<file path="src/rtl/z80_djnz_sequencer.sv">
// DJNZ e post-M1 sequencer: extended M1, displacement read, and the optional
// branch-taken internal cycle, then the B and PC write-back to the register file.
module z80_djnz_sequencer #(
  parameter int unsigned EXT_T = 1,
  parameter int unsigned RD_T  = 3,
  parameter int unsigned INT_T = 5
) (
  input  logic        clk,
  input  logic        reset_n,
  input  logic        start,
  input  logic [7:0]  b_in,
  input  logic [15:0] pc_in,
  input  logic        wait_n,
  input  logic [7:0]  mem_rdata,
  output logic        busy,
  output logic [2:0]  mcycle,
  output logic [2:0]  tstate,
  output logic [15:0] mem_addr,
  output logic        mreq_n,
  output logic        rd_n,
  output logic [7:0]  b_out,
  output logic        b_we,
  output logic [15:0] pc_out,
  output logic        pc_we,
  output logic        done
);

  localparam int unsigned WCNT_W = 8;
  localparam logic [WCNT_W-1:0] FIX_WAITS = WCNT_W'(RD_T - 3);
  localparam logic [2:0] EXT_LAST = 3'(EXT_T);
  localparam logic [2:0] INT_LAST = 3'(INT_T);

  localparam logic [2:0] MC_NONE = 3'd0;
  localparam logic [2:0] MC_EXT  = 3'd1;
  localparam logic [2:0] MC_RD   = 3'd2;
  localparam logic [2:0] MC_INT  = 3'd3;

  typedef enum logic [2:0] {
    S_IDLE, S_EXT, S_RD_T1, S_RD_T2, S_RD_TW, S_RD_T3, S_INT, S_DONE
  } state_t;

  state_t            state_q, state_d;
  logic [2:0]        tcnt_q, tcnt_d;
  logic [WCNT_W-1:0] wcnt_q, wcnt_d;
  logic [7:0]        b_q, b_d;
  logic [15:0]       pc_q, pc_d;
  logic [7:0]        e_q, e_d;
  logic              taken_q, taken_d;

  logic              busy_d, mreq_n_d, rd_n_d, b_we_d, pc_we_d, done_d;
  logic [2:0]        mcycle_d, tstate_d;
  logic [15:0]       mem_addr_d, pc_out_d;
  logic [7:0]        b_out_d;
  logic              rd_c;
  logic [15:0]       disp_c;

  // State register plus registered outputs
  always_ff @(posedge clk or negedge reset_n) begin
    if (!reset_n) begin
      state_q  <= S_IDLE;
      tcnt_q   <= 3'd0;
      wcnt_q   <= '0;
      b_q      <= 8'd0;
      pc_q     <= 16'd0;
      e_q      <= 8'd0;
      taken_q  <= 1'b0;
      busy     <= 1'b0;
      mcycle   <= MC_NONE;
      tstate   <= 3'd0;
      mem_addr <= 16'd0;
      mreq_n   <= 1'b1;
      rd_n     <= 1'b1;
      b_out    <= 8'd0;
      b_we     <= 1'b0;
      pc_out   <= 16'd0;
      pc_we    <= 1'b0;
      done     <= 1'b0;
    end else begin
      state_q  <= state_d;
      tcnt_q   <= tcnt_d;
      wcnt_q   <= wcnt_d;
      b_q      <= b_d;
      pc_q     <= pc_d;
      e_q      <= e_d;
      taken_q  <= taken_d;
      busy     <= busy_d;
      mcycle   <= mcycle_d;
      tstate   <= tstate_d;
      mem_addr <= mem_addr_d;
      mreq_n   <= mreq_n_d;
      rd_n     <= rd_n_d;
      b_out    <= b_out_d;
      b_we     <= b_we_d;
      pc_out   <= pc_out_d;
      pc_we    <= pc_we_d;
      done     <= done_d;
    end
  end

  // Next state; outputs are decoded from the next state so they register in step
  always_comb begin
    state_d    = state_q;
    tcnt_d     = tcnt_q;
    wcnt_d     = wcnt_q;
    b_d        = b_q;
    pc_d       = pc_q;
    e_d        = e_q;
    taken_d    = taken_q;
    b_out_d    = b_out;
    pc_out_d   = pc_out;
    busy_d     = 1'b0;
    mcycle_d   = MC_NONE;
    tstate_d   = 3'd0;
    mem_addr_d = 16'd0;
    mreq_n_d   = 1'b1;
    rd_n_d     = 1'b1;
    b_we_d     = 1'b0;
    pc_we_d    = 1'b0;
    done_d     = 1'b0;
    rd_c       = 1'b0;
    disp_c     = 16'd0;

    case (state_q)
      S_IDLE: begin
        if (start) begin
          b_d     = b_in;
          pc_d    = pc_in;
          b_out_d = b_in - 8'd1;
          tcnt_d  = 3'd1;
          state_d = S_EXT;
        end
      end
      S_EXT: begin
        if (tcnt_q >= EXT_LAST) begin
          taken_d = (b_q != 8'h01);
          state_d = S_RD_T1;
        end else begin
          tcnt_d = tcnt_q + 3'd1;
        end
      end
      S_RD_T1: begin
        wcnt_d  = '0;
        state_d = S_RD_T2;
      end
      S_RD_T2, S_RD_TW: begin
        // Leave for T3 only once the bus is ready and the fixed waits are spent
        if (wait_n && (wcnt_q >= FIX_WAITS)) begin
          state_d = S_RD_T3;
        end else begin
          wcnt_d  = (wcnt_q == '1) ? wcnt_q : wcnt_q + WCNT_W'(1);
          state_d = S_RD_TW;
        end
      end
      S_RD_T3: begin
        e_d = mem_rdata;
        if (taken_q) begin
          tcnt_d  = 3'd1;
          state_d = S_INT;
        end else begin
          state_d = S_DONE;
        end
      end
      S_INT: begin
        if (tcnt_q >= INT_LAST) begin
          state_d = S_DONE;
        end else begin
          tcnt_d = tcnt_q + 3'd1;
        end
      end
      S_DONE: state_d = S_IDLE;
      default: state_d = S_IDLE;
    endcase

    busy_d = (state_d != S_IDLE);
    rd_c   = (state_d == S_RD_T1) || (state_d == S_RD_T2) ||
             (state_d == S_RD_TW) || (state_d == S_RD_T3);

    case (state_d)
      S_EXT: begin
        mcycle_d = MC_EXT;
        tstate_d = tcnt_d;
      end
      S_RD_T1: begin
        mcycle_d = MC_RD;
        tstate_d = 3'd1;
      end
      S_RD_T2, S_RD_TW: begin
        mcycle_d = MC_RD;
        tstate_d = 3'd2;
      end
      S_RD_T3: begin
        mcycle_d = MC_RD;
        tstate_d = 3'd3;
      end
      S_INT: begin
        mcycle_d = MC_INT;
        tstate_d = tcnt_d;
      end
      default: begin
        mcycle_d = MC_NONE;
        tstate_d = 3'd0;
      end
    endcase

    if (rd_c) begin
      mem_addr_d = pc_q + 16'd1;
      mreq_n_d   = 1'b0;
      rd_n_d     = 1'b0;
    end

    b_we_d = (state_d == S_EXT) && (tcnt_d >= EXT_LAST) && (state_q == S_EXT || state_q == S_IDLE);

    if (state_d == S_DONE) begin
      disp_c   = taken_q ? {{8{e_d[7]}}, e_d} : 16'd0;
      pc_out_d = pc_q + 16'd2 + disp_c;
      pc_we_d  = 1'b1;
      done_d   = 1'b1;
    end
  end

endmodule
</file>
<file path="config.mk">
export PLATFORM = ihp-sg13g2
export DESIGN_NAME = z80_djnz_sequencer
export DESIGN_NICKNAME = d
export VERILOG_FILES = /design/src/rtl/z80_djnz_sequencer.sv
export SDC_FILE = /design/constraint.sdc
export NUM_CORES = 1
export LEC_CHECK = 0
export BUFFER_PORTS_ARGS = -buffer_cell sg13g2_buf_2
export CAP_MARGIN = 5
export CORE_MARGIN = 18
export CORE_UTILIZATION = 52
export DETAILED_ROUTE_END_ITERATION = 10
export PLACE_DENSITY = 0.8
export SLEW_MARGIN = 20
export SYNTH_ARGS = -nofsm -noshare
export SYNTH_HDL_FRONTEND = slang
export SYNTH_SLANG_ARGS = --single-unit
</file>
<file path="constraint.sdc">
create_clock -name clk -period 1.7 [get_ports clk]
set_input_delay 0.17 -clock clk [delete_from_list [all_inputs] [get_ports clk]]
set_output_delay 0.17 -clock clk [all_outputs]
set_load 0.01 [all_outputs]
</file>
---- After elaboration in Yosys (flattened, before gate mapping) ----
Cells that the tools add are included.
Widths: inputs -> output; s select.
storage, ports and cells
  bits in registers ....................... 89
  bits of input ports ..................... 36
  word-level logic and storage cells ...... 70
operators by class
  add/subtract/negate cells ............... 5
  magnitude comparators ................... 3
  eq/ne operators ......................... 15
  muxes and demuxes ....................... 18
  reduce and logical (&&, ||, !) cells .... 14
operators with widths
  kind                   number
  $mux 16                2
  $eq 3x3->1 const B     8
  $pmux 3 s4             2
  $mux 3                 7
  $pmux 3 s7             1
  $add 16x1->16 const B  1
  $add 16x16->16         1
  $add 16x2->16 const B  1
  $eq 3x2->1 const B     4
  $mux 8                 1
  $ne 8x1->1 const B     1
  $sub 8x1->8 const B    1
  $eq 3x1->1 const B     2
  $ge 3x1->1 const B     2
  $pmux 2 s3             1
  $reduce_or 2->1        3
  $logic_or 1x1->1       4
  $mux 1                 4
  $reduce_and 2->1       2
  $reduce_or 4->1        1
  $add 3x1->3 const B    1
  $ge 3x3->1 const B     1
  $logic_not 3->1        1
  $reduce_bool 3->1      1
  $logic_and 1x1->1      2

---- Depth between registers and ports, before layout ----
Gate-level depths: netlist (run 1).
  word-level depth ........................ 8
  depth in mapped cells ................... 14

---- Worst setup path after synthesis (run 1) ----
No wires, ideal clock.
  path type ............................... reg2reg
  start point ............................. register state_q[2]
  end point ............................... register pc_out[15]
  arrival time ............................ 1689 ps
  data required time ...................... 1571 ps
  setup slack ............................. -119 ps
  stages on the path, launching flop included .. 12
  path buffers ............................ 2
  period minus slack after synthesis ...... 1819 ps
  path through ............................ dfrbpq_1 > buf_8 > nand3b_1 > buf_4 > mux2_2 > xnor2_1 > mux2_2 > nor2_2 > o21ai_1 > nor4_2 > mux2_1 > o21ai_1
between the ends
  longest elaborated chain between the ends .. 4
RTL lines
  item                                          RTL line  source
  start: declaration                            42        state_t state_q, state_d;
  start signal: assignment                      79        state_q <= state_d;
  $eq 3x3->1 (tied with other cells)            123       case (state_q)
  $mux 8 or $reduce_or 2->1 (tied branches)     --
  $mux 16 or $pmux 3 s7 (tied branches)         214, 123
  $add 16x16->16 or $eq 3x3->1 (tied branches)  215, 213
  end signal: assignment                        94        pc_out <= pc_out_d;
  end: declaration                              23        output logic [15:0] pc_out,
Parallel ways exist; a longest one is shown, timed or not.
A chain may end at the register's enable or synchronous reset.

---- Final worst setup path (run 1) ----
  start point ............................. register state_q[1]
  end point ............................... register pc_out[11]
Same word-level chain as after synthesis.

==> Flow_metrics.wiki, run 1 <==
{| class="wikitable"
! Metric !! Value
|-
| Max FO, Critical Path || 8
|-
| Row count || 34
|-
| Result of the run || finished with violations
|-
| Post-synthesis net count || 580
|-
| Global placement routability congestion || 0.517
|-
| Height of the die || 168 um
|-
| Internal Power || 6990 uW
|-
| Biggest area consumer among synthesized cells || dfrbpq_1
|-
| Initial standard-cell utilization of the core || 53.8%
|-
| Worst hold path type || in2reg
|-
| Horizontal die dimension || 168 um
|-
| Mean cell area of the mapped netlist || 16.8 sq um
|-
| Endpoint of the worst-slack reg-to-reg timing path || pc_out[11]
|-
| Antenna violations before repair || 0
|-
| Relative slew slack || 87.2%
|-
| Maximum count of clock buffers along a single path || 2
|-
| Number of top-level design ports || 88
|-
| Finished Layout Cells || between 700 and 800
|-
| Congestion Overflow GR || 0
|-
| Number of failing hold endpoints at the final stage || 0
|-
| Count of pins over their slew limit || 0
|-
| Buf+Inv Stages, Crit Path || 3
|-
| TritonCTS sink count || 88
|-
| Biggest cell delay along the critical path || 180 ps
|-
| Number of violations of the max-capacitance limit || 0
|-
| Post-placement cell count || 687
|-
| Input/output buffers || 86
|-
| Final sum of negative setup slack || -795 ps
|-
| Largest vdd supply drop || 18.3 mV
|-
| Primary FF master, synth || dfrbpq_1
|-
| Worst endpoint required time || 1920 ps
|-
| Number of nets with antenna violations after routing || 0
|-
| HPWL reported at the end of detailed placement || 14200 um
|-
| Slack of the worst reg-to-reg path || -120 ps
|-
| Switch Pwr || 3220 uW
|-
| Cell occurring most often along the worst timing path || buf_8
|-
| Origin of the worst min-delay path || start
|-
| RSZ-0062 raised after global routing || yes
|-
| Number of tapcells || 0
|-
| Setup Skew || 10.6 ps
|-
| Area grow syn2layout || 23.7%
|-
| Warnings from Yosys || 1
|-
| Depth of the worst hold-timing path || 2
|-
| Static leakage || around 0.43 uW
|-
| PnR worst setup slack || -124 ps
|-
| CP Capture Type || register
|-
| Ordered cell list for the critical path || nand3b_1, buf_8, mux2_2, xnor2_1, buf_2, nor4_2, nor2_2, buf_8, a21oi_2, o21ai_1, and4_1, or3_1
|-
| Synth Instances || 544
|-
| Crit path kind || reg2reg
|-
| Max-fanout violation count || 1
|-
| Count of antenna diodes in the layout || 0
|-
| Relative contribution of the clock network to total power || between 10% and 20%
|-
| CTS tree || built
|-
| Number of DRC markers in iteration 0 || 326
|-
| CTS buffer count || 17
|-
| Pre-Repair DR Iteration Count || 4
|-
| Slew at the pin closest to its max-slew limit || between 300 and 400 ps
|-
| Number of synthesized register bits || 88
|-
| Vias per Instance || 6.07
|-
| Share of the yosys chip area belonging to registers || 47.3%
|-
| Global Route Usage Sum || 8.89%
|-
| Maximum number of pins on one net before global-route repair || 17
|-
| Failing checks || max-fanout violations, negative setup slack
|-
| Netlist area before placement || a little over 0.009 sq mm
|-
| Sink of the worst hold path || tcnt_q[2]
|-
| FF-to-FF Start || state_q[1]
|-
| Clock period minus worst slack || between 1500 and 2000 ps
|-
| Total via count after detailed routing || 4503
|-
| Maximum clock frequency || about 0.55 GHz
|-
| Clock tree root buffer cell || buf_4
|-
| Fin crit share || 107%
|-
| Sw Ratio || 31.5%
|-
| Total power density per cell area || between 900 and 1000 mW/mm^2
|-
| Cell with the most instances after synthesis || dfrbpq_1
|-
| Most numerous cell types in the synthesized netlist || dfrbpq_1 (88), nand2_1 (64), mux2_1 (49)
|-
| Clock Pin Slew Worst Setup and Hold Paths || 30 ps
|-
| Fraction of power consumed by sequential logic || 44.7%
|-
| Combinational share of power || 42.8%
|-
| Worst-case reg-to-reg path depth || 12
|-
| Crit path arrival time || 2050 ps
|-
| Vias in the first global route || ~4.5k
|-
| Filler cell count in the final layout || between 800 and 900
|-
| Maximum level of the CTS H-tree || 4
|-
| Net count of the finished layout || 772
|-
| Final Setup Violations || 9
|-
| Share of the synthesized area in the top cell type || 47.3%
|-
| Share of final-layout standard cells stronger than drive strength 1 || a little over a fifth
|-
| Area of the die || about 0.028 sq mm
|-
| Wire length of the first global-routing pass || between 20000 and 30000 um
|-
| Largest cells by area after synthesis || dfrbpq_1 (47%), mux2_1 (9.7%), nand2_1 (5.1%), xnor2_1 (4.6%), o21ai_1 (4.1%)
|-
| CP max-delay cell || dfrbpq_1
|-
| Pre-CTS worst setup slack || -149 ps
|-
| Routed wire per std cell || 25.1 um
|-
| Core area || 0.0170 sq mm
|-
| Detailed-route DRC error count || 0
|-
| Number of distinct standard cells referenced by the synthesized netlist || 34
|-
| Critical path launch point type || register
|-
| Largest delay contributor family on the critical path || simple AND/OR/NAND/NOR gates
|-
| Source-to-sink clock delay at the later pin of the worst-skew pair || about 340 ps
|-
| Detailed-route wire length || 18600 um
|}
[power by group through the flow]
stage          logic [uW]  clock network (uW)  registers, uW
3_5_place_dp         4060                   0           4590
6_report             4370                1270           4570
3_3_place_gp         3920                   0           4550
2_1_floorplan        2770                   0           4430
4_1_cts              4190                1300           4560
5_1_grt              4810                1380           4650
[repair_timing]
item,CTS,global route
setup buffers,12,8
setup endpoints to repair,10,18
pin swaps,18,16
endpoints found under the hold margin,0,11
hold buffers,0,10
gates resized for setup,11,19
[worst max-delay path by stage]
stage	from	endpoint	depth (start not counted)
3_5_place_dp	state_q[1]	pc_out[11]	11
2_1_floorplan	state_q[2]	pc_out[15]	11
3_3_place_gp	state_q[1]	pc_out[14]	10
4_1_cts	state_q[1]	pc_out[11]	12
6_report	state_q[1]	pc_out[11]	12
5_1_grt	state_q[1]	pc_out[10]	13
[cell type report]
class	instances	area [sq um]	area share, %
flip-flops and latches	88	4320	38.3
inverters	19	103	0.917
clock buffers	17	392	3.48
clock inverters	8	43.5	0.386
repair buffers	218	2020	17.9
tie cells	1	7.26	0.0644
multi-input cells	391	4390	38.9
[metal layers]
metal / vias to the layer above / wire (um) / GRT usage, % / part of all wire (%)
Metal1: 2318 / - / - / -
Metal2: 2041 / 10100 / 23.4 / 54
Metal3: 144 / 7720 / 13.1 / 42
Metal4: 0 / 758 / 0.354 / 4.1
Metal5: - / 0 / 0 / 0
[per-stage QoR]
step           power, uW  utilization, %  hold WS (ps)  cell area (sq um)
2_1_floorplan       7190               -           252               9120
6_report           10200            66.5          28.1              11300
3_5_place_dp        8650            61.1           276              10400
4_1_cts            10000            64.5          4.75              10900
3_3_place_gp        8470            61.1           272              10400
5_1_grt            10800            66.5          1.63              11300
[registers in the layout (all words and copies together), names as in the netlist]
| signal | count |
|---|---|
| mem_addr | 16 |
| pc_out | 16 |
| pc_q | 16 |
| b_out | 8 |
| b_q | 8 |
| e_q | 8 |
| state_q | 3 |
| tcnt_q | 3 |
| tstate | 3 |
| mcycle | 2 |
| b_we | 1 |
| busy | 1 |
| done | 1 |
| rd_n | 1 |
| taken_q | 1 |
[layout by cell type, fill, tap and decap left out, types with 3 or more instances in the layout]
cell and n:
buf_8 20, nand3b_1 3, a22oi_1 8, buf_1 93
dfrbpq_1 85, dfrbpq_2 3, nor4_2 7, a21o_1 6
xor2_1 11, and2_1 23, nand2_2 3, and3_1 10
nor2b_1 4, nand4_1 11, o21ai_1 41, mux2_1 46
nor3_1 11, xnor2_1 29, or3_1 3, nor2_1 38
nand3_1 15, and4_1 3, nor3_2 4, nand2b_1 14
a221oi_1 8, nand2_1 61, dlygate4sd3_1 10, nor4_1 4
mux2_2 5, buf_4 3, nor2_2 4, buf_2 107
a21oi_1 13, inv_1 27
[kinds of logic after synthesis]
group / Yosys count / synth area share [%]
buf+inv: 64 / 5.35
flops: 88 / 47.3
simple gates: 222 / 22.0
compound gates: 78 / 8.75
mux: 51 / 10.2
xor+xnor: 40 / 6.37
other cells: 1 / 0.0796
[worst register-to-register path, delay by kind of cell, from the launching register on]
kind	cells	stage delay [ps]
buffers and inverters	3	350
and+or+nand+nor	5	660
muxes	1	170
AOI/OAI and AO/OA	2	200
xor gates and xnor gates	1	150
DFF	1	180
No activity file was read; power rests on OpenSTA's default activity.
==> run 2: changes to the inputs <==
CORE_UTILIZATION = 57   (was 52)
PLACE_DENSITY = 0.83   (was 0.8)
clock period = 1.79 ns   (was 1.7 ns; I/O delays follow)
==> run 2 against run 1 <==
Net effect:
- the flow still finishes with violations (max-fanout violations, negative setup slack)
- hold slack worse by 1.2 ps
- flip-flop and latch count unchanged
- core utilization up 2.9 points
==> Flow_metrics.wiki, run 2 (synthesis results as in run 1) <==
{| class="wikitable"
! Metric !! Value
|-
| PnR worst setup slack || -88.2 ps
|-
| Routing usage on Metal4 || 0%
|-
| Critical path launch point type || register
|-
| Failing checks || max-fanout violations, negative setup slack
|-
| Count of antenna diodes in the layout || 0
|-
| Count of pins over their slew limit || 0
|-
| Worst hold path type || in2reg
|-
| TritonCTS sink count || 88
|-
| Largest vdd supply drop || 17.2 mV
|-
| Crit path kind || reg2reg
|-
| Biggest cell delay along the critical path || between 200 and 250 ps
|-
| Max FO, Critical Path || 8
|-
| Cell occurring most often along the worst timing path || buf_8
|-
| Detailed-route wire length || 18300 um
|-
| CTS tree || built
|-
| Initial standard-cell utilization of the core || 57.9%
|-
| Height of the die || 162 um
|-
| Share of final-layout standard cells stronger than drive strength 1 || 20.6%
|-
| Final core utilization || 69.4%
|-
| Maximum number of pins on one net before global-route repair || 17
|-
| CP Capture Type || register
|-
| Wire length of the first global-routing pass || 28700 um
|-
| Number of violations of the max-capacitance limit || 0
|-
| Horizontal die dimension || 162 um
|-
| CTS buffer count || 17
|-
| Metal2 Resource Use GR || 25.9%
|-
| Ordered cell list for the critical path || nand3b_1, buf_2, buf_8, buf_16, buf_1, mux2_1, nor3_1, nor4_2, nor2_2, buf_8, a21o_1, nand2_2, a21oi_1, or3_1
|-
| Max-fanout violation count || 1
|-
| Pre-Repair DR Iteration Count || 4
|-
| Post-Route Hold Slack || ~27 ps
|-
| Routed wire per std cell || roughly 26 um
|-
| Clock period minus worst slack || ~1900 ps
|-
| GR Util Metal3 || 13.0%
|-
| Area grow syn2layout || 19.8%
|-
| Maximum count of clock buffers along a single path || 2
|-
| Vias per Instance || 6.40
|-
| Sw Ratio || 31.5%
|-
| Internal Power || ~6500 uW
|-
| Setup Skew || 2.90 ps
|-
| Global placement routability congestion || 0.526
|-
| Global Route Usage Sum || roughly a tenth
|-
| Number of tapcells || 0
|-
| Fin crit share || 105%
|-
| Area of the die || 0.0264 sq mm
|-
| Total via count after detailed routing || ~4.6k
|-
| Maximum level of the CTS H-tree || 4
|-
| Slew at the pin closest to its max-slew limit || 307 ps
|-
| Commonest non-fill, non-tap cells in the layout || buf_2 (99), dfrbpq_1 (87), buf_1 (81), nand2_1 (62), mux2_1 (46)
|-
| HPWL reported at the end of detailed placement || 14000 um
|-
| Number of DRC markers in iteration 0 || 327
|-
| Leading cell type in the layout, fill and taps excluded || buf_2
|-
| Clock tree root buffer cell || buf_4
|-
| Final sum of negative setup slack || -566 ps
|-
| Switch Pwr || 3000 uW
|-
| Antenna violations before repair || 0
|-
| Input/output buffers || 86
|-
| CP max-delay cell || nor4_2
|-
| Pre-CTS worst setup slack || -44.4 ps
|-
| Core area || 0.0157 sq mm
|-
| Source-to-sink clock delay at the later pin of the worst-skew pair || 340 ps
|-
| Net count of the finished layout || 743
|-
| Vias in the first global route || 4403
|-
| Crit path arrival time || 2100 ps
|-
| Total non-filler cell area in the finished layout || about 0.011 sq mm
|-
| Registers with the most flip-flops || mem_addr x16, pc_out x16, pc_q x16
|-
| Number of top-level design ports || 88
|-
| Worst endpoint required time || between 2000 and 2500 ps
|-
| Busiest grt layer || Metal2
|-
| Clock Pin Slew Worst Setup and Hold Paths || 40 ps
|-
| Number of failing hold endpoints at the final stage || 0
|-
| Detailed-route DRC error count || 0
|-
| Placed cell areas || 0.0102 sq mm
|-
| RSZ-0062 raised after global routing || yes
|-
| Total power density per cell area || 871 mW/mm^2
|-
| Relative contribution of the clock network to total power || 12.6%
|-
| Filler cell count in the final layout || 726
|-
| Maximum clock frequency || 0.532 GHz
|-
| Combinational share of power || 41.9%
|-
| Number of nets with antenna violations after routing || 0
|-
| Row count || 33
|-
| Result of the run || finished with violations
|-
| Congestion Overflow GR || 0
|-
| Relative slew slack || 87.8%
|-
| Final Setup Violations || 9
|-
| Static leakage || ~0.38 uW
|-
| Fraction of power consumed by sequential logic || 45.6%
|}
## run 2: cell types whose count changed in the layout (fill, tap and decap cells not counted), sizes merged
cell | previous run | this run
buf | 225 | 205
dlygate4sd3 | 10 | 1
## run 2: power by group through the flow
stage | logic, uW | registers [uW] | clock network (uW)
2_1_floorplan | 2620 | 4210 | 0
6_report | 3980 | 4330 | 1190
3_3_place_gp | 3550 | 4320 | 0
3_5_place_dp | 3690 | 4350 | 0
5_1_grt | 4370 | 4420 | 1290
4_1_cts | 3780 | 4330 | 1220
## run 2: path summary, 6_finish.rpt
check / startpoint / end / slack (ps) / depth (start not counted)
worst max-delay path: state_q[2] / pc_out[11] / -90 / 14
worst min-delay path: b_in[0] / b_out[0] / 30 / 2
worst max register to register: state_q[2] / pc_out[11] / -90 / 14
worst min register to register: pc_out[8] / pc_out[8] / 280 / 2
max in group asynchronous: reset_n / b_out[1] / 1240 / 3
min in group asynchronous: reset_n / b_out[7] / 60 / 1
## run 2: layout make-up
cell class	instances	area (sq um)	area share, %
Clock inverter	8	43.5	0.399
Timing Repair Buffer	189	1690	15.5
Multi-Input combinational cell	391	4370	40.0
Sequential cell	88	4310	39.5
Tie cell	1	7.26	0.0665
Clock buffer	17	392	3.59
Inverter	19	103	0.947
## run 2: repair_timing
item	in CTS	in global routing
setup buffers	9	11
pin swaps	10	22
hold buffers	0	1
setup endpoints to repair	6	11
resized for setup	10	21
hold endpoints to repair	0	1
## run 2: critical path, delay by kind of cell, from the launching register on
family | cells | cell delay [ps]
buffers and inverters | 5 | 470
and+or+nand+nor | 6 | 730
muxes | 1 | 150
AOI/OAI and AO/OA | 2 | 230
DFF | 1 | 190
## run 2: routing by layer
| layer | wire length, um | part of all wire (%) | vias to the layer above |
|---|---|---|---|
| Metal1 | - | - | 2258 |
| Metal2 | 10000 | 55 | 2110 |
| Metal3 | 7260 | 40 | 198 |
| Metal4 | 1080 | 5.9 | 0 |
| Metal5 | 0 | 0 | - |
## run 2: per-stage QoR
stage	cells	total power [uW]
final	713	9510
after global placement	668	7870
after floorplan	544	6830
after global routing	713	10100
after detailed placement	668	8040
after CTS	702	9320
==> run 3: changes to the inputs <==
PLACE_DENSITY = 0.82   (was 0.83)
clock period = 2 ns   (was 1.79 ns; I/O delays follow)
==> run 3 against run 2 <==
Net effect:
- the run ends with max-fanout violations unresolved
- wire length decreased by 5.8%
- combinational power shrank 18%
- count of clock-buffer cells in the layout stayed put
- first-iteration DRC count is 9.2% lower
- maximum frequency decreased by 1.5%
- cell count decreased by 4.1%
- via count down 6.2%
==> Flow_metrics.wiki, run 3 (synthesis results as in run 1) <==
{| class="wikitable"
! Metric !! Value
|-
| Share of final-layout standard cells stronger than drive strength 1 || a little under a fifth
|-
| Number of DRC markers in iteration 0 || a little under 300
|-
| Maximum clock frequency || 0.524 GHz
|-
| Registers with the most flip-flops || mem_addr x16, pc_out x16, pc_q x16
|-
| Total Metal3 wirelength after detailed routing || just over 7000 um
|-
| Crit path kind || reg2reg
|-
| Maximum level of the CTS H-tree || 4
|-
| Post-placement cell count || 648
|-
| Antenna violations before repair || 0
|-
| Height of the die || ~160 um
|-
| Slew at the pin closest to its max-slew limit || 378 ps
|-
| Finished Layout Cells || 684
|-
| Worst-case reg-to-reg path depth || 14
|-
| Static leakage || 0.391 uW
|-
| Maximum number of pins on one net before global-route repair || 17
|-
| Metal4 layer wire length in the routed design || about 690 um
|-
| Count of hold buffers inserted by post-cts repair || 0
|-
| Buf+Inv Stages, Crit Path || 5
|-
| Result of the run || finished with violations
|-
| Detailed-route wire length || about 17000 um
|-
| Busiest grt layer || Metal2
|-
| Final core utilization || 67.2%
|-
| Source-to-sink clock delay at the later pin of the worst-skew pair || 340 ps
|-
| Clock period minus worst slack || 1910 ps
|-
| Final sum of negative setup slack || 0 ps
|-
| Detailed-route DRC error count || 0
|-
| Clock Pin Slew Worst Setup and Hold Paths || 40 ps
|-
| GR Util Metal3 || 13.2%
|-
| Total via count after detailed routing || 4285
|-
| Crit path arrival time || 2120 ps
|-
| Worst setup endpoint || pc_out[14]
|-
| Vias in the first global route || 4318
|-
| Max-fanout violation count || 1
|-
| Congestion Overflow GR || 0
|-
| Global Route Usage Sum || under 10%
|-
| Core area || 0.0157 sq mm
|-
| Setup Skew || 6.79 ps
|-
| Endpoint of the worst-slack reg-to-reg timing path || pc_out[14]
|-
| Relative slew slack || between 80% and 90%
|-
| Total non-filler cell area in the finished layout || 0.0106 sq mm
|-
| Number of top-level design ports || just under 90
|-
| Horizontal die dimension || 162 um
|-
| Routing usage on Metal4 || 0.138%
|-
| Row count || 33
|-
| Area grow syn2layout || 16.0%
|-
| FF-to-FF Start || state_q[1]
|-
| Number of nets with antenna violations after routing || 0
|-
| Wire length of the first global-routing pass || roughly 28000 um
|-
| Leading cell type in the layout, fill and taps excluded || buf_2
|-
| Largest delay contributor family on the critical path || simple AND/OR/NAND/NOR gates
|-
| Number of failing hold endpoints at the final stage || 0
|-
| Commonest non-fill, non-tap cells in the layout || buf_2 (95), dfrbpq_1 (86), nand2_1 (64), buf_1 (60), mux2_1 (48)
|-
| Worst endpoint required time || 2210 ps
|-
| Count of pins over their slew limit || 0
|-
| Placed cell areas || around 0.010 sq mm
|-
| Number of violations of the max-capacitance limit || 0
|-
| Final Setup Violations || 0
|-
| Max FO, Critical Path || 8
|-
| Failing checks || max-fanout violations
|-
| CP Capture Type || register
|-
| Worst hold path type || in2reg
|-
| Biggest cell delay along the critical path || 200 ps
|-
| Input/output buffers || 86
|-
| Global placement routability congestion || 0.515
|-
| Filler cell count in the final layout || 765
|-
| Ordered cell list for the critical path || nand3b_1, buf_4, buf_8, buf_2, mux2_1, nand4_1, nand2_1, o21ai_1, buf_2, buf_1, or4_1, nand3_1, xnor2_1, o21ai_1
|-
| Vias per Instance || 6.26
|-
| Maximum count of clock buffers along a single path || 2
|-
| Critical path launch point type || register
|-
| Net count of the finished layout || 714
|-
| Fin crit share || 95.4%
|-
| Crit path launch || state_q[1]
|-
| Metal2 Resource Use GR || between 20% and 30%
|-
| Largest vdd supply drop || roughly 13 mV
|-
| Total power density per cell area || 778 mW/mm^2
|-
| Initial standard-cell utilization of the core || 57.9%
|-
| CTS tree || built
|-
| HPWL reported at the end of detailed placement || 13400 um
|-
| Number of tapcells || 0
|-
| Count of antenna diodes in the layout || 0
|-
| CTS buffer count || 17
|-
| Metal2 Wirelength || about 9500 um
|-
| TritonCTS sink count || 88
|-
| Routed wire per std cell || 25.3 um
|-
| Slack of the worst reg-to-reg path || slightly above 90 ps
|-
| Area of the die || 0.0264 sq mm
|-
| Pre-Repair DR Iteration Count || 5
|-
| CP max-delay cell || dfrbpq_2
|-
| Worst path depth || 14
|-
| Clock tree root buffer cell || buf_4
|}
[run 3: cell count changes in the layout (fill, tap and decap cells not counted), moves of 2 or more]
cell | previous run | this run
buf_2 | 99 | 95
nor3_2 | 2 | 0
nor2_2 | 4 | 1
mux2_2 | 5 | 3
buf_8 | 21 | 18
buf_1 | 81 | 60
nor3_1 | 13 | 15
nand2_2 | 2 | 0
nand2_1 | 62 | 64
nor2_1 | 38 | 41
mux2_1 | 46 | 48
[run 3: how the worst min path moves through the flow]
| stage | from | end | slack [ps] | cells past startpoint |
|---|---|---|---|---|
| 6_report | b_in[0] | b_out[0] | 50 | 2 |
| 5_1_grt | pc_in[15] | pc_q[15] | 10 | 2 |
| 4_1_cts | b_in[0] | b_out[0] | 30 | 2 |
| 3_5_place_dp | pc_out[1] | pc_out[1] | 280 | 2 |
| 3_3_place_gp | b_out[1] | b_out[1] | 270 | 2 |
| 2_1_floorplan | b_in[0] | b_out[0] | 280 | 1 |
[run 3: cell type report]
cell class | instances | area [sq um] | share of cell area [%]
multi-input combinational | 391 | 4330 | 40.9
clock buffer | 17 | 392 | 3.71
tie | 1 | 7.26 | 0.0686
clock inverter | 8 | 43.5 | 0.412
inverter | 19 | 103 | 0.978
timing repair buffer | 160 | 1390 | 13.1
sequential | 88 | 4310 | 40.8
[run 3: report_power, final]
group	switching, uW	internal (uW)
Clock	459	616
Sequential	385	3500
Combinational	1730	1530
[run 3: timing repair]
item / in CTS / in global routing
setup buffers: 0 / 11
resized for setup: 1 / 10
setup endpoints to repair: 1 / 10
pin swaps: 0 / 8
[run 3: metrics by stage]
stage	hold WS, ps	setup slack, ps	power [uW]
detailed placement	276	1.15	7060
CTS	35.0	31.9	8160
floorplan	282	181	6110
finish	46.8	92.6	8220
global route	9.74	-19.8	8750
global placement	271	74.0	6940
[run 3: layer usage]
metal | part of all wire [%] | vias up
Metal1 | - | 2198
Metal5 | 0.12 | -
Metal2 | 55 | 1921
Metal4 | 4.0 | 8
Metal3 | 41 | 158
